## config.mk

```make
export PLATFORM = ihp-sg13g2
export DESIGN_NAME = axis_frame_serializer
export DESIGN_NICKNAME = d
export VERILOG_FILES = /design/src/rtl/axis_frame_serializer.sv
export SDC_FILE = /design/constraint.sdc
export NUM_CORES = 1
export LEC_CHECK = 0
export BUFFER_PORTS_ARGS = -buffer_cell sg13g2_buf_2
export CAP_MARGIN = 20
export CORE_AREA = 18 18 185 205
export CTS_BUF_LIST = sg13g2_buf_8 sg13g2_buf_16
export DETAILED_ROUTE_END_ITERATION = 10
export DIE_AREA = 0 0 203 223
export HOLD_SLACK_MARGIN = 0.02
export MAX_ROUTING_LAYER = Metal4
export PLACE_DENSITY_LB_ADDON = 0.12
export SYNTH_ARGS = -nofsm -noshare
export SYNTH_HDL_FRONTEND = slang
export SYNTH_SLANG_ARGS = --single-unit
```

## constraint.sdc

```tcl
create_clock -name m_axis_aclk -period 1.5 [get_ports m_axis_aclk]
set_input_delay 0.3 -clock m_axis_aclk [delete_from_list [all_inputs] [get_ports m_axis_aclk]]
set_output_delay 0.3 -clock m_axis_aclk [all_outputs]
set_load 0.02 [all_outputs]
```

## src/rtl/axis_frame_serializer.sv

```systemverilog
// axis_frame_serializer
//
// Takes AXI-Stream beats (tdata/tkeep/tlast) into a small word FIFO and
// serialises the kept bytes, lane 0 first, one symbol per consume edge toward
// an 8b/10b encoder.  Frames are wrapped in K27.7 (SOF) / K29.7 (EOF).  K28.5
// fills idle time and data underruns.  At least IDLE_MIN K28.5 symbols are
// consumed between an EOF and the following SOF.
//
// Ports
//   m_axis_aclk, m_axis_reset_n   clock, asynchronous active-low reset
//   m_axis_tdata/tkeep/tlast      beat payload, lane i = tdata[8i+7:8i]
//   m_axis_valid / m_axis_ready   beat handshake (ready from registered state only)
//   o_to_encoder, o_is_k          registered symbol presented to the encoder
//   i_enc_ready                   encoder consumes the current symbol on this edge
//   o_busy                        frame in progress or FIFO holds words
//   o_frames_sent                 count of consumed EOF symbols (wraps)
module axis_frame_serializer #(
    parameter int DATA_WIDTH = 32,
    parameter int FIFO_DEPTH = 4,
    parameter int IDLE_MIN   = 2,
    parameter int CNT_WIDTH  = 16
) (
    input  logic                    m_axis_aclk,
    input  logic                    m_axis_reset_n,
    input  logic [DATA_WIDTH-1:0]   m_axis_tdata,
    input  logic [DATA_WIDTH/8-1:0] m_axis_tkeep,
    input  logic                    m_axis_tlast,
    input  logic                    m_axis_valid,
    output logic                    m_axis_ready,
    output logic [7:0]              o_to_encoder,
    output logic                    o_is_k,
    input  logic                    i_enc_ready,
    output logic                    o_busy,
    output logic [CNT_WIDTH-1:0]    o_frames_sent
);

    localparam int BYTES = DATA_WIDTH / 8;
    localparam int PW    = (BYTES > 1) ? $clog2(BYTES) : 1;
    localparam int AW    = $clog2(FIFO_DEPTH);

    localparam logic [7:0]  K_IDLE   = 8'hBC;
    localparam logic [7:0]  K_SOF    = 8'hFB;
    localparam logic [7:0]  K_EOF    = 8'hFD;
    localparam logic [7:0]  IDLE_SAT = 8'(IDLE_MIN);
    localparam logic [AW:0] FULL_CNT = (AW + 1)'(FIFO_DEPTH);

    typedef enum logic [1:0] {ST_IDLE, ST_DATA, ST_EOF} state_t;

    function automatic logic [7:0] idle_sat_inc(input logic [7:0] v);
        return (v >= IDLE_SAT) ? IDLE_SAT : v + 8'd1;
    endfunction

    logic [DATA_WIDTH-1:0] fifo_data [FIFO_DEPTH];
    logic [BYTES-1:0]      fifo_keep [FIFO_DEPTH];
    logic                  fifo_last [FIFO_DEPTH];
    logic [AW-1:0]         wr_ptr;
    logic [AW-1:0]         rd_ptr;
    logic [AW:0]           fifo_count;
    logic                  fifo_empty;

    logic                  rst_done;
    state_t                state;
    logic [PW-1:0]         byte_ptr;
    logic [7:0]            idle_cnt;

    logic [DATA_WIDTH-1:0] head_data;
    logic [BYTES-1:0]      head_keep;
    logic                  head_last;
    logic                  lane_found;
    logic                  lane_more;
    logic [PW-1:0]         lane_sel;
    logic [7:0]            head_byte;
    logic                  push;
    logic                  pop;

    assign fifo_empty   = (fifo_count == '0);
    assign m_axis_ready = rst_done && (fifo_count != FULL_CNT);
    assign o_busy       = (state != ST_IDLE) || !fifo_empty;

    // A beat with no kept lanes that does not end a frame carries nothing to
    // serialise, so it is dropped at the input instead of occupying a FIFO slot.
    assign push = m_axis_valid && m_axis_ready && ((|m_axis_tkeep) || m_axis_tlast);

    assign head_data = fifo_data[rd_ptr];
    assign head_keep = fifo_keep[rd_ptr];
    assign head_last = fifo_last[rd_ptr];

    // byte_ptr marks the lowest lane not yet sent; pick the first kept lane at
    // or above it and note whether another kept lane follows in the same word.
    always_comb begin
        lane_found = 1'b0;
        lane_more  = 1'b0;
        lane_sel   = '0;
        head_byte  = '0;
        for (int i = 0; i < BYTES; i++) begin
            if (head_keep[i] && (i >= int'(byte_ptr))) begin
                if (!lane_found) begin
                    lane_found = 1'b1;
                    lane_sel   = PW'(i);
                    head_byte  = head_data[8*i +: 8];
                end else begin
                    lane_more = 1'b1;
                end
            end
        end
    end

    // Word leaves the FIFO when its last kept byte is loaded, or when it is
    // an empty closing beat (no kept lane at all).
    assign pop = i_enc_ready && (state == ST_DATA) && !fifo_empty && !(lane_found && lane_more);

    always_ff @(posedge m_axis_aclk or negedge m_axis_reset_n) begin
        if (!m_axis_reset_n) begin
            rst_done <= 1'b0;
        end else begin
            rst_done <= 1'b1;
        end
    end

    always_ff @(posedge m_axis_aclk) begin
        if (push) begin
            fifo_data[wr_ptr] <= m_axis_tdata;
            fifo_keep[wr_ptr] <= m_axis_tkeep;
            fifo_last[wr_ptr] <= m_axis_tlast;
        end
    end

    always_ff @(posedge m_axis_aclk or negedge m_axis_reset_n) begin
        if (!m_axis_reset_n) begin
            wr_ptr     <= '0;
            rd_ptr     <= '0;
            fifo_count <= '0;
        end else begin
            if (push) wr_ptr <= wr_ptr + 1'b1;
            if (pop)  rd_ptr <= rd_ptr + 1'b1;
            case ({push, pop})
                2'b10:   fifo_count <= fifo_count + 1'b1;
                2'b01:   fifo_count <= fifo_count - 1'b1;
                default: fifo_count <= fifo_count;
            endcase
        end
    end

    // Symbol FSM: everything here advances only when the encoder takes the
    // current symbol; the next symbol is loaded on that same edge.
    always_ff @(posedge m_axis_aclk or negedge m_axis_reset_n) begin
        if (!m_axis_reset_n) begin
            state         <= ST_IDLE;
            byte_ptr      <= '0;
            idle_cnt      <= IDLE_SAT;
            o_to_encoder  <= K_IDLE;
            o_is_k        <= 1'b1;
            o_frames_sent <= '0;
        end else if (i_enc_ready) begin
            if (o_is_k && (o_to_encoder == K_EOF))
                o_frames_sent <= o_frames_sent + 1'b1;
            case (state)
                ST_IDLE: begin
                    byte_ptr <= '0;
                    if (!fifo_empty && (idle_cnt >= IDLE_SAT)) begin
                        o_to_encoder <= K_SOF;
                        o_is_k       <= 1'b1;
                        state        <= ST_DATA;
                    end else begin
                        o_to_encoder <= K_IDLE;
                        o_is_k       <= 1'b1;
                        idle_cnt     <= idle_sat_inc(idle_cnt);
                    end
                end
                ST_DATA: begin
                    if (fifo_empty) begin
                        // underrun filler, frame stays open
                        o_to_encoder <= K_IDLE;
                        o_is_k       <= 1'b1;
                    end else if (!lane_found) begin
                        // empty closing beat: EOF directly after the last byte
                        o_to_encoder <= K_EOF;
                        o_is_k       <= 1'b1;
                        idle_cnt     <= '0;
                        byte_ptr     <= '0;
                        state        <= ST_IDLE;
                    end else begin
                        o_to_encoder <= head_byte;
                        o_is_k       <= 1'b0;
                        if (lane_more) begin
                            byte_ptr <= lane_sel + 1'b1;
                        end else begin
                            byte_ptr <= '0;
                            if (head_last) state <= ST_EOF;
                        end
                    end
                end
                ST_EOF: begin
                    o_to_encoder <= K_EOF;
                    o_is_k       <= 1'b1;
                    idle_cnt     <= '0;
                    state        <= ST_IDLE;
                end
                default: state <= ST_IDLE;
            endcase
        end
    end

endmodule
```

[Word-level counts from Yosys, hierarchy flattened]
Memories as Yosys holds them, arrays and structs flattened.
Cells that the tools add are included.
Storage, ports and cells
  flip-flop bits (word level): 45
  bits in writable memories: 148
  input bits: 41
  logic and storage cells: 115
  memories: 3
Operators by class
  $add $sub $neg: 7
  order comparisons: 4
  equality and inequality tests: 12
  mux-type cells: 48
  reductions and logical operators: 31
Memories
  fifo_data: depth 4, width 32, read ports 1, clocked after memory_dff 0, wr ports 1, RTL line 53  | logic [DATA_WIDTH-1:0] fifo_data [FIFO_DEPTH];
  fifo_keep: depth 4, width 4, read ports 1, clocked after memory_dff 0, wr ports 1, RTL line 54  | logic [BYTES-1:0] fifo_keep [FIFO_DEPTH];
  fifo_last: depth 4, width 1, read ports 1, clocked after memory_dff 0, wr ports 1, RTL line 55  | logic fifo_last [FIFO_DEPTH];
Operators with widths (count)
  2-to-1 mux 8 bit: 13
  case mux 8 bit (3 select lines): 2
  2-to-1 mux 2 bit: 12
  adder 16 x 1 -> 16 bit, second input constant: 1
  2-to-1 mux 1 bit: 16
  logical AND 1 bit: 12
  AND reduction 5 bit: 2
  inequality test 3 bit, second input constant: 3
  adder 8 x 1 -> 8 bit, second input constant: 1
  equality test 8 bit, second input constant: 1
  >= comparator 8 x 2 -> 1 bit, second input constant: 1
  inequality test 2 bit, second input constant: 4
  case mux 2 bit (2 select lines): 2
  nonzero test 2 bit: 4
  2-to-1 mux 7 bit: 1
  adder 2 x 1 -> 2 bit, second input constant: 3
  case mux 3 bit (2 select lines): 1
  AND reduction 2 bit: 3
  equality test 2 x 1 -> 1 bit, second input constant: 2
  equality test 2 bit, second input constant: 2
  >= comparator 1 x 2 -> 1 bit, first input constant: 2
  OR reduction 4 bit: 1
  adder 3 x 1 -> 3 bit, second input constant: 1
  logical NOT 3 bit: 1
  9 further kinds: 11

[Logic depth before layout (Yosys ltp)]
Gate-level depths: netlist (run 1).
  word-level depth: 14
  mapped depth: 10
  depth with buffers taken out: 6

[Least setup slack after synthesis (run 1)]
Ideal clock, no wire load.
  path kind: register to register
  from: register rd_ptr[0]
  to: register o_to_encoder[6]
  data arrival time: 1286 ps
  data required time: 1377 ps
  setup slack: 90 ps
  stages on the path, launching flop included: 9
  cell sequence: dfrbpq_1 buf_16 buf_16 buf_4 buf_4 mux4_1 mux2_1 a221oi_1 o21ai_1
On the way
  word-level cells in the longest chain between the ends: 12
RTL lines
  start, declared: RTL line 57  | logic [AW-1:0] rd_ptr;
  start signal, assigned: RTL line 135  | if (pop) rd_ptr <= rd_ptr + 1'b1;
  memory (4 x 4 bit)
  logical AND 1 bit: RTL line 96  | if (head_keep[i] && (i >= int'(byte_ptr))) begin
  2-to-1 mux 8 bit / 2-to-1 mux 1 bit (equally long branches): RTL line 96
  2-to-1 mux 8 bit: RTL line 97  | if (!lane_found) begin
  2-to-1 mux 8 bit: RTL line 96
  2-to-1 mux 8 bit: RTL line 97
  2-to-1 mux 8 bit: RTL line 96
  2-to-1 mux 8 bit: RTL line 97
  2-to-1 mux 8 bit: RTL line 96
  2-to-1 mux 8 bit *: RTL line 175  | end else if (!lane_found) begin
  2-to-1 mux 8 bit *: RTL line 171  | if (fifo_empty) begin
  case mux 8 bit (3 select lines) *: RTL line 157  | case (state)
  end signal, assigned: RTL line 183  | o_to_encoder <= head_byte;
  end, declared: RTL line 30  | output logic [7:0] o_to_encoder,
Mark *: on every way between the ends. The rest lies on a longest branch, timed or not.
A chain may end at the register's enable or synchronous reset.

[Final worst setup path (run 1)]
  from: register rd_ptr[1]
  to: register o_to_encoder[2]
Same word-level chain as after synthesis.

==> results of run 1 <==
==> power breakdown <==
group	total, mW	switching, mW	internal (mW)
logic	7.40	3.04	4.36
registers	10.7	0.913	9.81
clock network	4.71	1.53	3.17
==> logic make-up after synthesis <==
group / count (synthesis) / share of synthesized area, %
multiplexers: 189 / 25.2
flip-flops: 187 / 55.2
AND/OR/NAND/NOR: 129 / 7.23
buffers and inverters: 74 / 5.85
AO/OA/AOI/OAI: 71 / 4.44
XOR/XNOR: 23 / 2.01
other: 1 / 0.0437
==> sequential cells by signal (all words and copies together), names as in the netlist <==
register	count
fifo_count	3
fifo_keep	16
idle_cnt	2
fifo_last	4
fifo_data	128
rst_done	1
wr_ptr	2
rd_ptr	2
o_frames_sent	16
o_to_encoder	8
byte_ptr	2
state	2
o_is_k	1
==> worst paths after layout <==
check / startpoint / to / slack (ns) / depth (start not counted)
hold / removal: m_axis_tdata[3] / fifo_data[1][3]$_DFFE_PP_ / 0.14 / 2
setup / recovery: rd_ptr[1]$_DFFE_PN0P_ / o_to_encoder[2]$_DFFE_PN1P_ / -0.01 / 7
min in group asynchronous: m_axis_reset_n / o_frames_sent[10]$_DFFE_PN0P_ / 0.16 / 1
max in group asynchronous: m_axis_reset_n / wr_ptr[1]$_DFFE_PN0P_ / 1.02 / 2
hold reg to reg: o_frames_sent[15]$_DFFE_PN0P_ / o_frames_sent[15]$_DFFE_PN0P_ / 0.28 / 1
setup reg to reg: rd_ptr[1]$_DFFE_PN0P_ / o_to_encoder[2]$_DFFE_PN1P_ / -0.01 / 7
==> per-layer routing <==
metal	vias up	wire, um	global-route usage, %
Metal1	3163	-	-
Metal2	2812	15900	22.3
Metal3	123	12300	13.1
Metal4	0	958	0.525
Metal5	-	0	-
==> through the flow <==
stage               hold WS [ns]  TNS (ns)  setup slack (ns)  utilization (%)
floorplan                  0.262         0            0.0904                -
global placement           0.272    -0.164            -0.152             60.7
detailed placement         0.275    -0.210            -0.168             60.7
CTS                        0.121         0           0.00114             65.8
global route               0.109    -0.997           -0.0915             67.1
finish                     0.144   -0.0218           -0.0114             67.1
==> cells in the final DEF (no fill, tap or decap), types with 3 or more instances in the layout <==
cell type and count:
a21o_1 8, tiehi 149, inv_1 28, and3_1 3
dfrbpq_1 185, buf_4 3, nor3_2 3, mux2_1 151
nand2_2 4, nor2_1 11, buf_1 67, a21oi_2 3
xnor2_1 16, and2_1 10, a221oi_1 7, a22oi_1 8
a21oi_1 7, nand2_1 41, and4_1 5, nand2b_1 5
or2_1 3, o21ai_1 38, xor2_1 7, buf_8 61
nand3_1 15, nand4_1 8, buf_16 24, mux4_1 38
nor2b_1 3, buf_2 80, nor4_1 4
==> area by class of cell <==
cell class	instances	area (um^2)
Clock inverter	5	27.2
Sequential cell	187	9160
Tie cell	149	1080
Clock buffer	49	1500
Timing Repair Buffer	186	2280
Multi-Input combinational cell	412	6490
Fill cell	1380	10100
Inverter	26	158
==> repair_timing <==
action | in CTS | in global routing
resized for setup | 6 | 19
endpoints found under the setup margin | 9 | 19
setup buffers | 1 | 28
pin swaps | 3 | 20
hold buffers | 0 | 0
==> qor.csv, run 1 <==
stage,metric,value,unit
pwr,static leakage,803,nW
placed_design,DP Wirelength,22000,um
sta,Worst Tran Pin Value,0.290,ns
floorplan,Die Ht,223,um
floorplan,initial core utilization,53.8,%
logic_synthesis,"Seq/Total Area, Yosys",55.2,%
global_routing,vias in the first global route,6465,
clock_network,clock sink count,187,
logic_synthesis,Ys Warns,1,
detailed_routing,drt via density,6.01,
sta,final-report setup violation count,2,
layout,ratio of cells with drive above 1 in the final layout,18.8,%
setup_path,critical path's slowest cell,dfrbpq_2,
floorplan,core area,30900,um^2
global_routing,gr ovfl total,0,
outcome,failing checks,"max-fanout violations, negative setup slack",
pwr,PD cells,1100,nW/um^2
sta,RSZ-0062 raised after global routing,true,
worst_hold_path,HP Class,primary input to register,
layout,number of nets in the layout,1052,
job,max_cap viols,0,
global_routing,first-pass GRT wire length,44900,um
setup_path,arrival time at the worst endpoint,1.76,ns
layout,# diodes,0,
detailed_routing,DRC viols,0,
clock_network,CTS buffer count,49,
sta,final worst slack,-0.0114,ns
setup_path,element type at the critical path end,register,
setup_path,Critical Path Start Type,register,
logic_synthesis,Yosys cell types,42,
setup_path,critical path's top delay family,multiplexers,
logic_synthesis,synth top area cells,"dfrbpq_1, mux2_1, mux4_1",
placed_design,RD Place Congestion,0.625,
setup_path,CP required,1.75,ns
logic_synthesis,Post-Syn Area,16600,um^2
sta,Max Fclk,662,MHz
floorplan,I/O pin count,68,
floorplan,die area,45300,um^2
detailed_routing,DR WL/cell,28.8,um
layout,Synth-to-Final Area Change,24.8,%
pwr,Tot Pwr,22.8,mW
sta,final period utilization,101,%
setup_path,crit-path cells,mux2_1 > a22oi_1 > buf_4 > mux2_1 > a21oi_2 > nand3_1 > nand3_1,
layout,final std cells w/o fill,1014,
placed_design,Port Buffers,67,
logic_synthesis,Gate Count Post-Synth,674,
detailed_routing,drt pass-1 iters,4,
logic_synthesis,most common flop cell mapped by yosys,dfrbpq_1,
global_routing,Total Routing Usage GR,12.1,%
sta,min Tclk post-route,1.51,ns
logic_synthesis,most instantiated cells after synthesis,"dfrbpq_1, mux2_1, nand2_1",
global_routing,largest net degree at the start of global routing,17,
sta,"Slew Viols, Final",0,
clock_network,H-tree depth,5,
detailed_routing,DRT Wirelength,29200,um
floorplan,Tapcell Cnt,0,
outcome,outcome,"finished, violations left",
layout,Post-Layout Inst Area,20700,um^2
floorplan,FP Rows,49,
logic_synthesis,Synth area leader,dfrbpq_1,
clock_network,CTS clock-pin slew for the worst setup and hold paths,0.03,ns
placed_design,Placed Instances,931,
clock_network,CTS tree,built,
setup_path,crit path kind,register to register,
placed_design,dpl cell area,18700,um^2
sta,max-fanout violation count,1,
logic_synthesis,average instance area after synthesis,24.6,um^2
clock_network,Root Driver,buf_8,
detailed_routing,Detail Route Antenna Nets,0,
pwr,VDD IR max,27.0,mV
setup_path,Worst Path Buf+Inv,1,
logic_synthesis,most frequent cell after synthesis,dfrbpq_1,
clock_network,CTS max path bufs,3,
sta,Clock Skews,0.00632,ns
clock_network,Worst-Skew Late Latency,0.37,ns
sta,Relative slew margins,88.4,%
detailed_routing,DR iter-0 viols,250,
logic_synthesis,Seq cells post-synth,187,
global_routing,initial antenna violation count,0,
detailed_routing,Vias,6098,
setup_path,crit-path max FO,8,
setup_path,Slowest Stage Delay on Critical Path,0.25,ns
floorplan,Die Wd,203,um
logic_synthesis,post-synth top area share,55.2,%
sta,Fin. Hold Viols,0,
Power figures use the tool's default switching activity.
==> run 2, diff against run 1 <==
SETUP_SLACK_MARGIN = 0.3   (was unset)
clock period = 1.45 ns   (was 1.5 ns; I/O delays follow)
==> qor.csv, run 2 (synthesized netlist as in run 1, its figures left out) <==
stage,metric,value,unit,change
outcome,outcome,"finished, violations left",,
outcome,failing checks,max-fanout violations,,
detailed_routing,Vias,6258,,+2.6%
layout,Filler cells,1258,,-8.8%
layout,Synth-to-Final Area Change,30.9,%,
clock_network,CTS max path bufs,3,,unchanged
layout,Reg with most FFs,fifo_data,,
floorplan,die area,45300,um^2,unchanged
floorplan,initial core utilization,53.8,%,unchanged
layout,Post-Layout Inst Area,21700,um^2,+4.9%
placed_design,DP Wirelength,22600,um,+2.5%
layout,Storage cell area,9180,um^2,+0.12%
sta,Worst Tran Pin Value,0.288,ns,-0.00224 ns
layout,# diodes,0,,unchanged
global_routing,largest net degree at the start of global routing,17,,unchanged
layout,max reg flops,128,,unchanged
clock_network,CTS buffer count,49,,unchanged
layout,most frequent cells in the layout,"dfrbpq_1, mux2_1, tiehi",,
global_routing,initial antenna violation count,0,,unchanged
sta,"Slew Viols, Final",0,,unchanged
detailed_routing,drt pass-1 iters,5,,+1
floorplan,Die Wd,203,um,unchanged
detailed_routing,DR iter-0 viols,288,,+15%
sta,final-report setup violation count,0,,-2
sta,RSZ-0062 raised after global routing,true,,
sta,final worst slack,0.0138,ns,+0.0253 ns
pwr,VDD IR max,49.1,mV,+82%
global_routing,vias in the first global route,6820,,+5.5%
detailed_routing,DRT Wirelength,31100,um,+6.5%
layout,"commonest non-fill, non-tap cell in the layout",dfrbpq_1,,
floorplan,FP Rows,49,,unchanged
placed_design,Port Buffers,67,,unchanged
floorplan,core area,30900,um^2,unchanged
placed_design,RD Place Congestion,0.650,,+3.9%
detailed_routing,drt via density,5.97,,-0.80%
sta,max-fanout violation count,1,,unchanged
global_routing,first-pass GRT wire length,48700,um,+8.5%
layout,biggest regs,"fifo_data x128, fifo_keep x16, o_frames_sent x16",,
clock_network,hold_buf cts,0,,unchanged
detailed_routing,Metal3 WL post-DR,13000,um,+5.1%
setup_path,Slowest Stage Delay on Critical Path,0.30,ns,+0.05 ns
detailed_routing,Metal2 wire length,17300,um,+8.5%
global_routing,gr ovfl total,0,,unchanged
layout,number of nets in the layout,1086,,+3.2%
clock_network,CTS clock-pin slew for the worst setup and hold paths,0.03,ns,about the same
sta,Clock Skews,0.0189,ns,+0.0126 ns
setup_path,CP required,1.68,ns,-0.07 ns
clock_network,Worst-Skew Late Latency,0.38,ns,about the same
sta,min Tclk post-route,1.44,ns,-0.0753 ns
setup_path,crit-path cells,buf_8 > buf_1 > mux4_1 > nand3_1 > nand4_1 > buf_1 > nand2_2 > xnor2_1,,
placed_design,Post-Place Setup Slack,-0.0622,ns,+0.106 ns
detailed_routing,DRC viols,0,,unchanged
worst_hold_path,HP Class,primary input to register,,
job,max_cap viols,0,,unchanged
setup_path,element type at the critical path end,register,,
floorplan,Die Ht,223,um,unchanged
setup_path,crit-path max FO,5,,-3
floorplan,Tapcell Cnt,0,,unchanged
floorplan,I/O pin count,68,,unchanged
setup_path,arrival time at the worst endpoint,1.67,ns,-0.09 ns
sta,Hold WS,0.128,ns,-0.0162 ns
pwr,static leakage,774,nW,-3.6%
sta,Relative slew margins,88.5,%,+0.089 points
pwr,PD cells,1110,nW/um^2,+0.56%
detailed_routing,WL Metal4,863,um,-9.9%
layout,area occupied by multi-input gates,6570,um^2,+1.2%
placed_design,dpl cell area,18700,um^2,-0.38%
detailed_routing,DR WL/cell,29.6,um,+2.9%
clock_network,Root Driver,buf_8,,
sta,Max Fclk,696,MHz,+5.2%
setup_path,critical path's most frequent cell,buf_1,,
setup_path,crit path kind,register to register,,
placed_design,Placed Instances,932,,+0.11%
layout,ratio of cells with drive above 1 in the final layout,23.3,%,+4.4 points
clock_network,clock sink count,187,,unchanged
layout,final std cells w/o fill,1049,,+3.5%
setup_path,critical path's slowest cell,mux4_1,,
clock_network,CTS tree,built,,
global_routing,Total Routing Usage GR,13.2,%,+1.1 points
sta,final period utilization,99.0,%,-1.7 points
sta,Fin. Hold Viols,0,,unchanged
detailed_routing,Detail Route Antenna Nets,0,,unchanged
clock_network,H-tree depth,5,,unchanged
setup_path,Critical Path Start Type,register,,
## run 2: cell types whose count changed in the layout (fill, tap and decap cells not counted), sizes merged
cell / change
buf: +34
inv: +1
## run 2: cell type report
type / count / area share (%)
Tie cell: 149 / 4.98
Sequential cell: 187 / 42.2
Multi-Input combinational cell: 412 / 30.2
Timing Repair Buffer: 220 / 14.7
Clock inverter: 6 / 0.150
Inverter: 26 / 0.802
Clock buffer: 49 / 6.93
## run 2: final timing paths
check	start	end	slack, ns	cells after the start
min in group asynchronous	m_axis_reset_n	o_frames_sent[2]$_DFFE_PN0P_	0.14	1
max in group asynchronous	m_axis_reset_n	byte_ptr[0]$_DFFE_PN0P_	0.89	3
worst max register to register	rd_ptr[0]$_DFFE_PN0P_	rd_ptr[0]$_DFFE_PN0P_	0.01	8
worst min register to register	o_frames_sent[15]$_DFFE_PN0P_	o_frames_sent[15]$_DFFE_PN0P_	0.29	1
worst min-delay path	m_axis_tdata[9]	fifo_data[3][9]$_DFFE_PP_	0.13	2
worst max-delay path	rd_ptr[0]$_DFFE_PN0P_	rd_ptr[0]$_DFFE_PN0P_	0.01	8
## run 2: per-layer routing
layer	global-route usage, %	vias to the layer above	part of all wire, %
Metal3	13.9	122	42
Metal2	24.9	2911	56
Metal5	-	-	0
Metal4	0.404	0	2.8
Metal1	-	3225	-
## run 2: critical path, delay by kind of cell (launching register included)
kind / cells / cell delay [ns]
DFF: 1 / 0.24
and+or+nand+nor: 3 / 0.35
muxes: 1 / 0.30
xor gates and xnor gates: 1 / 0.10
buffers and inverters: 3 / 0.31
## run 2: timing repair
| item | CTS | global route |
|---|---|---|
| endpoints found under the hold margin | 0 | 0 |
| pin swaps | 35 | 27 |
| endpoints found under the setup margin | 178 | 185 |
| setup buffers | 41 | 21 |
| gates resized for setup | 81 | 33 |
## run 2: through the flow
stage	TNS [ns]	utilization (%)	total power, mW
2_1_floorplan	0	-	16.5
3_3_place_gp	-0.806	60.5	17.8
3_5_place_dp	-1.33	60.5	17.9
4_1_cts	0	69.2	23.7
5_1_grt	-0.220	70.4	25.1
6_report	0	70.4	24.1
## run 2: power breakdown
group	switching [mW]	total (mW)	internal [mW]
clock network	1.58	4.87	3.29
logic	3.36	8.09	4.73
registers	0.965	11.1	10.2
total	5.91	24.1	18.2
